[src/rtl/operand_loader_pkg.sv]
// Shared types and default widths for the operand loader.
package operand_loader_pkg;
  localparam int K_DEF   = 16;
  localparam int NIB_DEF = 4;

  typedef enum logic [1:0] {
    LOAD_A  = 2'd0,
    LOAD_B  = 2'd1,
    PRESENT = 2'd2
  } state_e;
endpackage

[src/rtl/nibble_shift_reg.sv]
// K-bit shift register that takes NIB-bit chunks on its LSB side, MS chunk first.
// nxt_o shows the value after a shift so the parent can capture a just-completed operand.
module nibble_shift_reg
  import operand_loader_pkg::*;
#(
  parameter int K   = K_DEF,
  parameter int NIB = NIB_DEF
) (
  input  logic           clk,
  input  logic           rst_n,
  input  logic           clr_i,
  input  logic           ld_i,
  input  logic [NIB-1:0] din_i,
  output logic [K-1:0]   q_o,
  output logic [K-1:0]   nxt_o
);
  logic [K-1:0] sh_q, sh_d;

  assign nxt_o = (sh_q << NIB) | K'(din_i);
  assign q_o   = sh_q;

  always_comb begin
    sh_d = sh_q;
    if (clr_i)     sh_d = '0;
    else if (ld_i) sh_d = nxt_o;
  end

  always_ff @(posedge clk) begin
    if (!rst_n) sh_q <= '0;
    else        sh_q <= sh_d;
  end
endmodule

[src/rtl/operand_loader.sv]
// Assembles operand pairs A then B from a chunk stream and holds them until acked.
// Define OPERAND_LOADER_PAIRCOUNT_EN to add an 8-bit pairCount output of accepted acks.
module operand_loader
  import operand_loader_pkg::*;
#(
  parameter int K   = K_DEF,
  parameter int NIB = NIB_DEF
) (
  input  logic           clk,
  input  logic           rst_n,
  input  logic [NIB-1:0] nibbleIn,
  input  logic           nibbleValid,
  output logic           nibbleReady,
  output logic [K-1:0]   inputA,
  output logic [K-1:0]   inputB,
  output logic           operandsValid,
  input  logic           operandsAck,
  output logic           busy
`ifdef OPERAND_LOADER_PAIRCOUNT_EN
  ,
  output logic [7:0]     pairCount
`endif
);
  localparam int N     = K / NIB;
  localparam int CNT_W = (N > 1) ? $clog2(N) : 1;

  state_e             state_q, state_d;
  logic [CNT_W-1:0]   cnt_q, cnt_d;
  logic [K-1:0]       a_q, a_d, b_q, b_d;
  logic [K-1:0]       sha_q, sha_nxt, shb_q, shb_nxt;
  logic               xfer, last, ld_a, ld_b, ack_take;

  assign xfer     = nibbleValid && nibbleReady;
  assign last     = (cnt_q == CNT_W'(N - 1));
  assign ld_a     = xfer && (state_q == LOAD_A);
  assign ld_b     = xfer && (state_q == LOAD_B);
  assign ack_take = operandsAck && (state_q == PRESENT);

  nibble_shift_reg #(.K(K), .NIB(NIB)) u_sh_a (
    .clk(clk), .rst_n(rst_n), .clr_i(ack_take), .ld_i(ld_a),
    .din_i(nibbleIn), .q_o(sha_q), .nxt_o(sha_nxt)
  );

  nibble_shift_reg #(.K(K), .NIB(NIB)) u_sh_b (
    .clk(clk), .rst_n(rst_n), .clr_i(ack_take), .ld_i(ld_b),
    .din_i(nibbleIn), .q_o(shb_q), .nxt_o(shb_nxt)
  );

  always_comb begin
    state_d = state_q;
    cnt_d   = cnt_q;
    a_d     = a_q;
    b_d     = b_q;
    case (state_q)
      LOAD_A: if (xfer) begin
        if (last) begin
          state_d = LOAD_B;
          cnt_d   = '0;
        end else cnt_d = cnt_q + 1'b1;
      end
      LOAD_B: if (xfer) begin
        if (last) begin
          // A is already complete; B's final chunk arrives on this edge.
          state_d = PRESENT;
          cnt_d   = '0;
          a_d     = sha_q;
          b_d     = shb_nxt;
        end else cnt_d = cnt_q + 1'b1;
      end
      PRESENT: if (operandsAck) begin
        state_d = LOAD_A;
        cnt_d   = '0;
      end
      default: begin
        state_d = LOAD_A;
        cnt_d   = '0;
      end
    endcase
  end

  always_ff @(posedge clk) begin
    if (!rst_n) begin
      state_q <= LOAD_A;
      cnt_q   <= '0;
      a_q     <= '0;
      b_q     <= '0;
    end else begin
      state_q <= state_d;
      cnt_q   <= cnt_d;
      a_q     <= a_d;
      b_q     <= b_d;
    end
  end

  assign nibbleReady   = (state_q != PRESENT);
  assign operandsValid = (state_q == PRESENT);
  assign busy          = (state_q != LOAD_A) || (cnt_q != '0);
  assign inputA        = a_q;
  assign inputB        = b_q;

`ifdef OPERAND_LOADER_PAIRCOUNT_EN
  logic [7:0] pc_q;
  always_ff @(posedge clk) begin
    if (!rst_n)        pc_q <= '0;
    else if (ack_take) pc_q <= pc_q + 8'd1;
  end
  assign pairCount = pc_q;
`endif
endmodule

[config.mk]
export PLATFORM = ihp-sg13g2
export DESIGN_NAME = operand_loader
export DESIGN_NICKNAME = d
export VERILOG_FILES = /design/src/rtl/operand_loader_pkg.sv /design/src/rtl/nibble_shift_reg.sv /design/src/rtl/operand_loader.sv
export SDC_FILE = /design/constraint.sdc
export NUM_CORES = 1
export LEC_CHECK = 0
export BUFFER_PORTS_ARGS = -buffer_cell sg13g2_buf_4
export CORE_UTILIZATION = 35
export DETAILED_ROUTE_END_ITERATION = 10
export PLACE_DENSITY = 0.55
export RECOVER_POWER = 25
export SLEW_MARGIN = 30
export SYNTH_ARGS = -nofsm -noshare
export SYNTH_HDL_FRONTEND = slang
export SYNTH_HIERARCHICAL = 1
export SYNTH_SLANG_ARGS = --single-unit
[constraint.sdc]
create_clock -name clk -period 2.1 [get_ports clk]
set_clock_uncertainty 0.05 [all_clocks]
set_input_delay 0.63 -clock clk [delete_from_list [all_inputs] [get_ports clk]]
set_output_delay 0.63 -clock clk [all_outputs]
set_load 0.005 [all_outputs]
# After elaboration in Yosys (flattened, before gate mapping)
# Index checks and enable logic that the tools add are counted.
# classes
mux	9
reduce_logical	13
n_addsub	1
eq_ne	10
bitwise	3
# ops
cell	count
$or 16x4->16	2
$mux 2	7
$ne 2x2->1 const B	5
$pmux 2 s3	1
$reduce_and 5->1	1
$eq 2x2->1 const B	2
$logic_and 1x1->1	4
$ne 2x1->1 const B	2
$pmux 2 s2	1
$reduce_bool 2->1	2
$reduce_or 2->1	2
$reduce_and 3->1	1
$add 2x1->2 const B	1
$eq 2x1->1 const B	1
$logic_not 2->1	1
$reduce_and 2->1	1
$logic_or 1x1->1	1
$not 1->1	1
# totals
word_cells	42
reg_bits	64
out_inout_bits	35
in_bits	8

# Logic depth before layout (Yosys ltp)
# Gate-level depths: netlist of the first run.
# logic_depth
ltp_word	4
mapped_depth	6
ltp_nobuf	5

# Cells and area by module
# The synthesis of the first run kept the hierarchy.
# modules_own_cells
mod	cells_per_inst	n_inst	seq_area_each_um2	area_each_um2
operand_loader	170	1	1763.6	3389.3
nibble_shift_reg	86	2	783.8	1433.4

# Least setup slack after synthesis of the first run
# No wires, ideal clock.
# synth_path
path_kind	in2reg
from	input nibbleValid
to	register a_q[0] (netlist: inputA[0])
path_slack_ns	0.678
setup_ns	0.122
n_path_buf	2
required_time_ns	1.928
t_arrival_ns	1.250
stages	5
cell_sequence	nor2b_2 -> and4_1 -> buf_8 -> buf_16 -> mux2_1
# synth_between
elab_chain_len	2
# synth_lines
element	line	text
from (decl)	operand_loader.sv:12	input logic nibbleValid,
$logic_and 1x1->1	operand_loader.sv:33	assign xfer = nibbleValid && nibbleReady;
$reduce_and 3->1 (no line)	-	
to (signal assigned)	operand_loader.sv:85	a_q <= '0;
to (signal assigned)	operand_loader.sv:90	a_q <= a_d;
to (decl)	operand_loader.sv:29	logic [K-1:0] a_q, a_d, b_q, b_d;
# Every way passes these cells.
# A chain may end at the register's enable or synchronous reset.

# Worst setup path in the final report of the first run
# layout_path
from	register state_q[1]
to	output nibbleReady
# layout_between
elab_chain_len	1
# layout_lines
element	line	text
from (decl)	operand_loader.sv:27	state_e state_q, state_d;
from (signal assigned)	operand_loader.sv:88	state_q <= state_d;
$ne 2x2->1	operand_loader.sv:95	assign nibbleReady = (state_q != PRESENT);
to (decl)	operand_loader.sv:13	output logic nibbleReady,
# Every way passes these cells.

==> flow_summary_export.csv, run 1 <==
group,metric,value,unit
critical_path,r2r-end,"inputB[4]$_SDFFE_PN0P_",
clocking,holdBufCountCts,0,
timing,hold_viol_final,0,
pwr,power_frac_comb,3.1,%
timing,setup_viol_count_final,0,
timing,finalWorstSetupSlack,503.7,ps
critical_path,worst_setup_path_start_kind,"flip-flop",
critical_path,endpoint,"nibbleReady",
logic_synthesis,synth.avg_cell_area,18.85,sq um
logic_synthesis,syn_inst,310,
pwr,p_int,0.002268,W
placement,dpl_worst_slack,320.2,ps
finish,layout_commonest_cell,"and2_1",
timing,tightest_slew,260.3,ps
drt,wl_metal4,64,microns
global_routing,grt_pass1_vias,2346,
floorplan,ioPinCount,43,
clocking,cts_tree,"done",
floorplan,die-area,0.02696,sq mm
pwr,seqPwrFrac,63.1,%
clocking,clock_sinks,64,
critical_path,startpoint,"state_q[1]$_SDFFE_PN0P_",
drt,routedWlPerCell,19.85,microns
pwr,p_sw,0.0003792,W
pwr,power.density,373.8,mW/mm^2
critical_path,cpPeakStageDelay,210,ps
pwr,swShare,14.32,%
logic_synthesis,yosysWarnings,5,
logic_synthesis,syn-cell-area,0.005842,sq mm
finish,final_layout_size_suffix_gt1_share,18.08,%
drt,vias_per_cell,5.002,
timing,slew_viol_final,0,
clocking,clk_latency,330,ps
drt,vias,2131,
critical_path,end_kind,"output port",
global_routing,grt_overflow,0,
drt,drtPass1Iterations,4,
clocking,cts_htree_levels,4,
global_routing,grt_max_degree,17,
drt,final_antenna_net_count,0,
pwr,power_frac_clock,33.8,%
placement,dp_hpwl,6539,microns
drt,wl_metal3,4176,microns
placement,gp_congestion,0.4804,
timing,max_freq,626.5,MHz
floorplan,fp-row-count,33,
floorplan,fp.dieW,164.2,microns
pwr,power.leakage,593.2,nW
clocking,path_clk_slew,30,ps
critical_path,crit_slowest_cell,"dfrbpq_1",
finish,fin_nets,436,
global_routing,antenna_found_initial,0,
critical_path,crit_chain,"nor2b_1 -> inv_1 -> buf_4",
critical_path,arrival,920,ps
critical_path,reg2regPathDepth,4,
clocking,cts-resized-gates,0,
drt,dr.max_layer_used,"Metal4",
global_routing,grt_usage,4.696,%
worst_hold_path,hp-class,"reg -> reg",
critical_path,critPathMaxFanout,5,
floorplan,tapCellCount,0,
floorplan,core-area,0.01605,sq mm
clocking,root_buffer,"buf_4",
finish,diodes,0,
clocking,postCtsSetupRepairBufs,0,
critical_path,crit_cells,3,
run_status,violations,"max-fanout violations",
placement,io_buffer_count,42,
timing,worst_slew_margin_rel,89.62,%
floorplan,chipHeight,164.2,microns
critical_path,worstReg2RegStart,"state_q[1]$_SDFFE_PN0P_",
timing,fin_crit,1596,ps
run,cap_violations,0,
global_routing,grt_first_pass_wirelength,13830,microns
critical_path,worstPathRequired,1420,ps
timing,drv_fanout,1,
run_status,outcome,"finished, violations left",
drt,drc_errors,0,
drt,wl_metal2,4215,microns
drt,drtIter0Drc,55,
finish,area_growth,21.24,%
critical_path,crit_buf_inv,2,
finish,layout_common_cells,"and2_1 (65), dfrbpq_1 (64), tiehi (64)",
pwr,peakVddDrop,5.481,mV
drt,routed_wirelength,8456,microns
floorplan,start_util,36.41,%
critical_path,regToRegSetupSlack,800,ps
clocking,cts_buffers,17,
timing,fin_tns_setup,0,ps
clocking,clk_path_buf_depth,2,
critical_path,crit_type,"reg -> out",
timing,fin_crit_sh,76.01,%
critical_path,critPathTopFamily,"flip-flops",
timing,rsz0062_at_grt,"no",
stage by stage:
step                      hold slack, ps  area, sq um  util, %  instances  total power (W)
after floorplan                    227.3         6285        -        371         0.001750
after global placement             241.0         6726    41.92        409         0.001772
after detailed placement           249.9         6726    41.92        409         0.001772
after CTS                          258.1         7118    44.36        426         0.002674
after global routing               276.7         7083    44.14        426         0.002740
final                              256.2         7083    44.14        426         0.002648
worst min path at each step:
stage,start,to,slack (ps),cells past startpoint
4_1_cts,u_sh_a/q_o[11]$_SDFFE_PP0P_,u_sh_a/q_o[15]$_SDFFE_PP0P_,260,2
3_3_place_gp,u_sh_b/q_o[11]$_SDFFE_PP0P_,u_sh_b/q_o[11]$_SDFFE_PP0P_,240,2
5_1_grt,u_sh_b/q_o[8]$_SDFFE_PP0P_,u_sh_b/q_o[8]$_SDFFE_PP0P_,280,2
6_report,state_q[1]$_SDFFE_PN0P_,state_q[0]$_SDFFE_PN0P_,260,1
2_1_floorplan,u_sh_b/q_o[11]$_SDFFE_PP0P_,u_sh_b/q_o[11]$_SDFFE_PP0P_,230,2
3_5_place_dp,u_sh_a/q_o[13]$_SDFFE_PP0P_,u_sh_a/q_o[13]$_SDFFE_PP0P_,250,2
flip-flops by register name (all words and copies together) (netlist names):
name	flops
inputA	16
u_sh_a/q_o	16
cnt_q	2
u_sh_b/q_o	12
state_q	2
inputB	16
area by class of cell:
cell class                      count  area (sq um)
Tie cell                           64         464.5
Timing Repair Buffer               73         854.6
Multi-Input combinational cell    203          2210
Clock buffer                       17         391.9
Fill cell                         993          8963
Inverter                            5         27.22
Sequential cell                    64          3135
metal layers:
metal	up-vias	GRT usage, %
Metal5	-	0
Metal4	0	0
Metal1	1210	-
Metal3	20	8.448
Metal2	901	10.50
power by group through the flow:
stage / registers, W / logic (W) / clock network, W
CTS: 0.00167 / 0.0000842 / 0.000918
global placement: 0.00169 / 0.0000836 / 0
finish: 0.00167 / 0.0000821 / 0.000894
floorplan: 0.00169 / 0.0000643 / 0
global route: 0.00167 / 0.0000941 / 0.000974
detailed placement: 0.00169 / 0.0000840 / 0
Power figures use the tool's default switching activity.
==> run 2, diff against run 1 <==
--- a/config.mk
+++ b/config.mk
@@ -5,6 +5,7 @@
 export SDC_FILE = /design/constraint.sdc
 export NUM_CORES = 1
 export LEC_CHECK = 0
+export ABC_AREA = 1
 export BUFFER_PORTS_ARGS = -buffer_cell sg13g2_buf_4
 export CORE_UTILIZATION = 35
 export DETAILED_ROUTE_END_ITERATION = 10
==> constraint.sdc (replaced) <==
create_clock -name clk -period 1.5 [get_ports clk]
set_clock_uncertainty 0.05 [all_clocks]
set_input_delay 0.45 -clock clk [delete_from_list [all_inputs] [get_ports clk]]
set_output_delay 0.45 -clock clk [all_outputs]
set_load 0.005 [all_outputs]
==> run 2 against run 1 <==
The flow still finishes with violations (max-fanout violations); power increased by 40%; sequential power increased by 40%; routed wire length increased by 3.4%; sequential share of layout area increased by 0.71 points; critical endpoint is now busy; largest cell class unchanged.
==> flow_summary_export.csv, run 2 <==
group,metric,value,unit
run_status,outcome,"finished, violations left",
run_status,violations,"max-fanout violations",
drt,routedWlPerCell,20.38,microns
global_routing,grt_pass1_vias,2336,
logic_synthesis,yosysWarnings,5,
pwr,power.density,531.6,mW/mm^2
drt,drc_errors,0,
drt,final_antenna_net_count,0,
finish,final_area,0.006976,sq mm
clocking,cts_buffers,17,
floorplan,fp.dieW,163.9,microns
finish,layout_commonest_cell,"tiehi",
clocking,cts_htree_levels,4,
pwr,power.leakage,603.3,nW
critical_path,r2r-end,"inputB[10]$_SDFFE_PN0P_",
placement,placed_area,0.006653,sq mm
global_routing,grt_max_degree,17,
worst_hold_path,min_to,"cnt_q[1]$_SDFFE_PN0P_",
floorplan,fp-row-count,33,
floorplan,start_util,36.26,%
global_routing,grt_first_pass_wirelength,14140,microns
worst_hold_path,min_from,"cnt_q[1]$_SDFFE_PN0P_",
finish,diodes,0,
finish,final_layout_size_suffix_gt1_share,34.03,%
global_routing,grt_usage,4.785,%
pwr,peakVddDrop,4.273,mV
global_routing,antenna_found_initial,0,
placement,dp_hpwl,6688,microns
timing,fin_tns_setup,0,ps
clocking,clk_latency,330,ps
timing,tightest_slew,239.5,ps
critical_path,crit_type,"reg -> out",
floorplan,die-area,0.02688,sq mm
worst_hold_path,hold_depth,2,
drt,vias,2121,
clocking,clock_sinks,64,
placement,gp_congestion,0.4741,
floorplan,chipHeight,163.9,microns
global_routing,grt_overflow,0,
critical_path,critPathMaxFanout,5,
logic_synthesis,syn_inst,317,
worst_hold_path,hp-class,"reg -> reg",
timing,setup_viol_count_final,0,
drt,drtPass1Iterations,4,
floorplan,tapCellCount,0,
critical_path,worst_setup_path_start_kind,"flip-flop",
timing,finalHoldWorstSlack,245.9,ps
floorplan,core-area,0.01605,sq mm
timing,worst_slew_margin_rel,90.45,%
floorplan,ioPinCount,43,
logic_synthesis,syn-cell-area,0.005819,sq mm
critical_path,regToRegSetupSlack,190,ps
drt,drtIter0Drc,88,
drt,vias_per_cell,4.944,
timing,rsz0062_at_grt,"no",
finish,fin_nets,439,
finish,layout_common_cells,"tiehi (64), dfrbpq_1 (63), nand2_1 (62)",
placement,io_buffer_count,42,
critical_path,worstPathRequired,1000,ps
placement,dpl_worst_slack,96.46,ps
clocking,clk_path_buf_depth,2,
logic_synthesis,synth.avg_cell_area,18.36,sq um
drt,routed_wirelength,8744,microns
timing,slew_viol_final,0,
finish,area_growth,19.89,%
finish,final_util,43.48,%
critical_path,end_kind,"output port",
clocking,path_clk_slew,30,ps
clocking,root_buffer,"buf_4",
critical_path,arrival,890,ps
timing,drv_fanout,1,
timing,fin_crit,1393,ps
clocking,cts_tree,"done",
timing,fin_crit_sh,92.87,%
clocking,postCtsSetupRepairBufs,0,
run,cap_violations,0,
timing,finalWorstSetupSlack,106.9,ps
critical_path,worstReg2RegStart,"state_q[0]$_SDFFE_PN0P_",
timing,hold_viol_final,0,
critical_path,reg2regPathDepth,7,
timing,max_freq,717.8,MHz
[run 2: report_power, final]
group / internal [W] / total, W / switching, W
Clock: 0.000802 / 0.00126 / 0.000461
Sequential: 0.00233 / 0.00234 / 0.00000984
Combinational: 0.0000346 / 0.000107 / 0.0000720
[run 2: what timing repair did]
item	in CTS	in global routing
hold buffers	0	0
gates resized for setup	0	2
setup endpoints to repair	0	1
[run 2: worst max path at each step]
stage	from	slack, ps	to
after floorplan	nibbleValid	310	inputA[0]$_SDFFE_PN0P_
after global placement	nibbleValid	110	u_sh_b/q_o[5]$_SDFFE_PP0P_
after detailed placement	nibbleValid	100	u_sh_b/q_o[1]$_SDFFE_PP0P_
after CTS	state_q[1]$_SDFFE_PN0P_	30	busy
after global routing	state_q[1]$_SDFFE_PN0P_	40	busy
final	state_q[1]$_SDFFE_PN0P_	110	busy
[run 2: area by class of cell]
cell class / count / area [sq um]
Sequential cell: 64 / 3137
Inverter: 11 / 108.9
Clock buffer: 17 / 391.9
Timing Repair Buffer: 67 / 834.6
Fill cell: 991 / 9070
Tie cell: 64 / 464.5
Multi-Input combinational cell: 206 / 2039
[run 2: per-stage QoR]
step | total power, W | cells
final | 0.003708 | 429
after global routing | 0.003839 | 429
after CTS | 0.003749 | 429
after detailed placement | 0.002469 | 412
after global placement | 0.002468 | 412
after floorplan | 0.002445 | 378
[run 2: critical path: stages, from the launching register on]
cell,delay [ps]
dfrbpq_2,200
inv_1,70
nand2_2,80
or3_1,140
buf_4,80
[run 2: metal layers]
layer   wire length [microns]  share of wire, %  vias to the layer above  track usage, %
Metal5                      0                 0                        -               0
Metal4                     29              0.33                        0               0
Metal3                   4174                48                       10           8.355
Metal2                   4540                52                      896           11.02
Metal1                      -                 -                     1215               -
==> run 3, diff against run 2 <==
--- a/config.mk
+++ b/config.mk
@@ -9,7 +9,7 @@
 export BUFFER_PORTS_ARGS = -buffer_cell sg13g2_buf_4
 export CORE_UTILIZATION = 35
 export DETAILED_ROUTE_END_ITERATION = 10
-export PLACE_DENSITY = 0.55
+export PLACE_DENSITY_LB_ADDON = 0.1
 export RECOVER_POWER = 25
 export SLEW_MARGIN = 30
 export SYNTH_ARGS = -nofsm -noshare
==> run 3 against run 2 <==
The run still ends with max-fanout violations unresolved; die area unchanged; worst hold slack got worse by 5.9 ps; combinational power hardly changed; cell area is 0.81% higher; clock power is essentially flat; first-iteration DRC count shrank 26%; worst setup slack worse by 1.9 ps; largest power group unchanged.
==> flow_summary_export.csv, run 3 (synthesis gave the netlist of run 2 again) <==
group,metric,value,unit
critical_path,arrival,890,ps
critical_path,reg2regPathDepth,7,
floorplan,chipHeight,163.9,microns
pwr,peakVddDrop,3.489,mV
timing,finalHoldWorstSlack,240.0,ps
critical_path,crit_chain,"inv_2 -> nor2_1 -> inv_1 -> buf_4",
critical_path,worstReg2RegStart,"state_q[0]$_SDFFE_PN0P_",
critical_path,crit_type,"reg -> out",
finish,final_layout_size_suffix_gt1_share,34.87,%
clocking,clk_latency,330,ps
clocking,path_clk_slew,30,ps
placement,gp_congestion,0.4630,
finish,fin_nets,443,
timing,setup_viol_count_final,0,
worst_hold_path,hp-class,"reg -> reg",
clocking,clock_sinks,64,
critical_path,crit_slowest_cell,"dfrbpq_1",
timing,slew_viol_final,0,
placement,io_buffer_count,42,
drt,vias_per_cell,4.945,
floorplan,fp.dieW,163.9,microns
critical_path,r2r-end,"inputA[1]$_SDFFE_PN0P_",
timing,fin_crit,1395,ps
finish,final_util,43.83,%
run,cap_violations,0,
finish,fill_cells,998,
critical_path,end_kind,"output port",
critical_path,critPathMaxFanout,5,
floorplan,core-area,0.01605,sq mm
timing,rsz0062_at_grt,"no",
critical_path,cpPeakStageDelay,230,ps
drt,drc_errors,0,
worst_hold_path,min_to,"cnt_q[1]$_SDFFE_PN0P_",
critical_path,regToRegSetupSlack,220,ps
floorplan,start_util,36.26,%
timing,fin_tns_setup,0,ps
timing,max_freq,716.9,MHz
critical_path,worst_setup_path_start_kind,"flip-flop",
drt,drtIter0Drc,65,
clocking,cts_htree_levels,4,
global_routing,grt_usage,5.129,%
drt,routedWlPerCell,21.01,microns
global_routing,grt_overflow,0,
drt,vias,2141,
worst_hold_path,hold_depth,2,
timing,fin_crit_sh,93.00,%
placement,placed_area,0.006681,sq mm
run_status,outcome,"finished, violations left",
floorplan,die-area,0.02688,sq mm
clocking,root_buffer,"buf_4",
timing,worst_slew_margin_rel,89.76,%
timing,hold_viol_final,0,
placement,dp_hpwl,6992,microns
global_routing,antenna_found_initial,0,
global_routing,grt_first_pass_wirelength,15160,microns
floorplan,ioPinCount,43,
worst_hold_path,min_from,"cnt_q[1]$_SDFFE_PN0P_",
critical_path,startpoint,"state_q[1]$_SDFFE_PN0P_",
floorplan,tapCellCount,0,
floorplan,fp-row-count,33,
pwr,power.density,528.2,mW/mm^2
global_routing,grt_max_degree,17,
critical_path,worstPathRequired,1000,ps
finish,area_growth,20.86,%
finish,diodes,0,
finish,final_area,0.007033,sq mm
pwr,power.leakage,597.3,nW
global_routing,grt_pass1_vias,2434,
timing,tightest_slew,256.9,ps
drt,drtPass1Iterations,4,
clocking,cts_buffers,17,
drt,final_antenna_net_count,0,
pwr,power,0.003715,W
clocking,clk_path_buf_depth,2,
clocking,cts_tree,"done",
timing,drv_fanout,1,
drt,routed_wirelength,9099,microns
finish,layout_common_cells,"dfrbpq_1 (64), tiehi (64), nand2_1 (62)",
run_status,violations,"max-fanout violations",
## run 3: cell count changes in the layout (fill, tap and decap cells not counted), sizes merged
cell / change
buf: +2
dlygate4sd2: +2
## run 3: critical path: cells and delay by family, from the launching register on
family	cells	cell delay [ps]
DFF	1	230
buffers and inverters	3	210
and+or+nand+nor	1	120
## run 3: area by class of cell
type | instances | area (sq um) | share of cell area (%)
inverters | 11 | 97.98 | 1.393
flip-flops and latches | 64 | 3135 | 44.58
multi-input cells | 206 | 2072 | 29.46
clock buffers | 17 | 391.9 | 5.573
repair buffers | 71 | 870.9 | 12.38
tie cells | 64 | 464.5 | 6.605
## run 3: worst max path at each step
stage	end	slack, ps	cells past startpoint
floorplan	inputA[0]$_SDFFE_PN0P_	310	6
global placement	u_sh_b/q_o[1]$_SDFFE_PP0P_	110	7
detailed placement	u_sh_b/q_o[8]$_SDFFE_PP0P_	100	7
CTS	busy	30	4
global route	inputA[1]$_SDFFE_PN0P_	10	7
finish	nibbleReady	110	4
## run 3: routing by layer
metal / wire (microns) / track usage (%)
Metal2: 5017 / 12.04
Metal3: 4033 / 8.724
Metal4: 48 / 0.06805
Metal5: 0 / 0
## run 3: power breakdown
group | switching, W | total [W] | internal, W
combinational | 0.0000741 | 0.000109 | 0.0000346
sequential | 0.00000954 | 0.00234 | 0.00233
clock | 0.000466 | 0.00127 | 0.000801
## run 3: stage by stage
step / worst slack, ps / std cells
finish: 105.1 / 433
global route: 14.89 / 433
CTS: 32.21 / 433
detailed placement: 96.71 / 416
global placement: 107.8 / 416
floorplan: 307.7 / 378
## run 3: timing repair
action	4_1_cts	5_1_grt
setup buffers	0	0
resized for setup	0	2
setup endpoints to repair	0	1
hold buffers	0	0
endpoints found under the hold margin	0	0
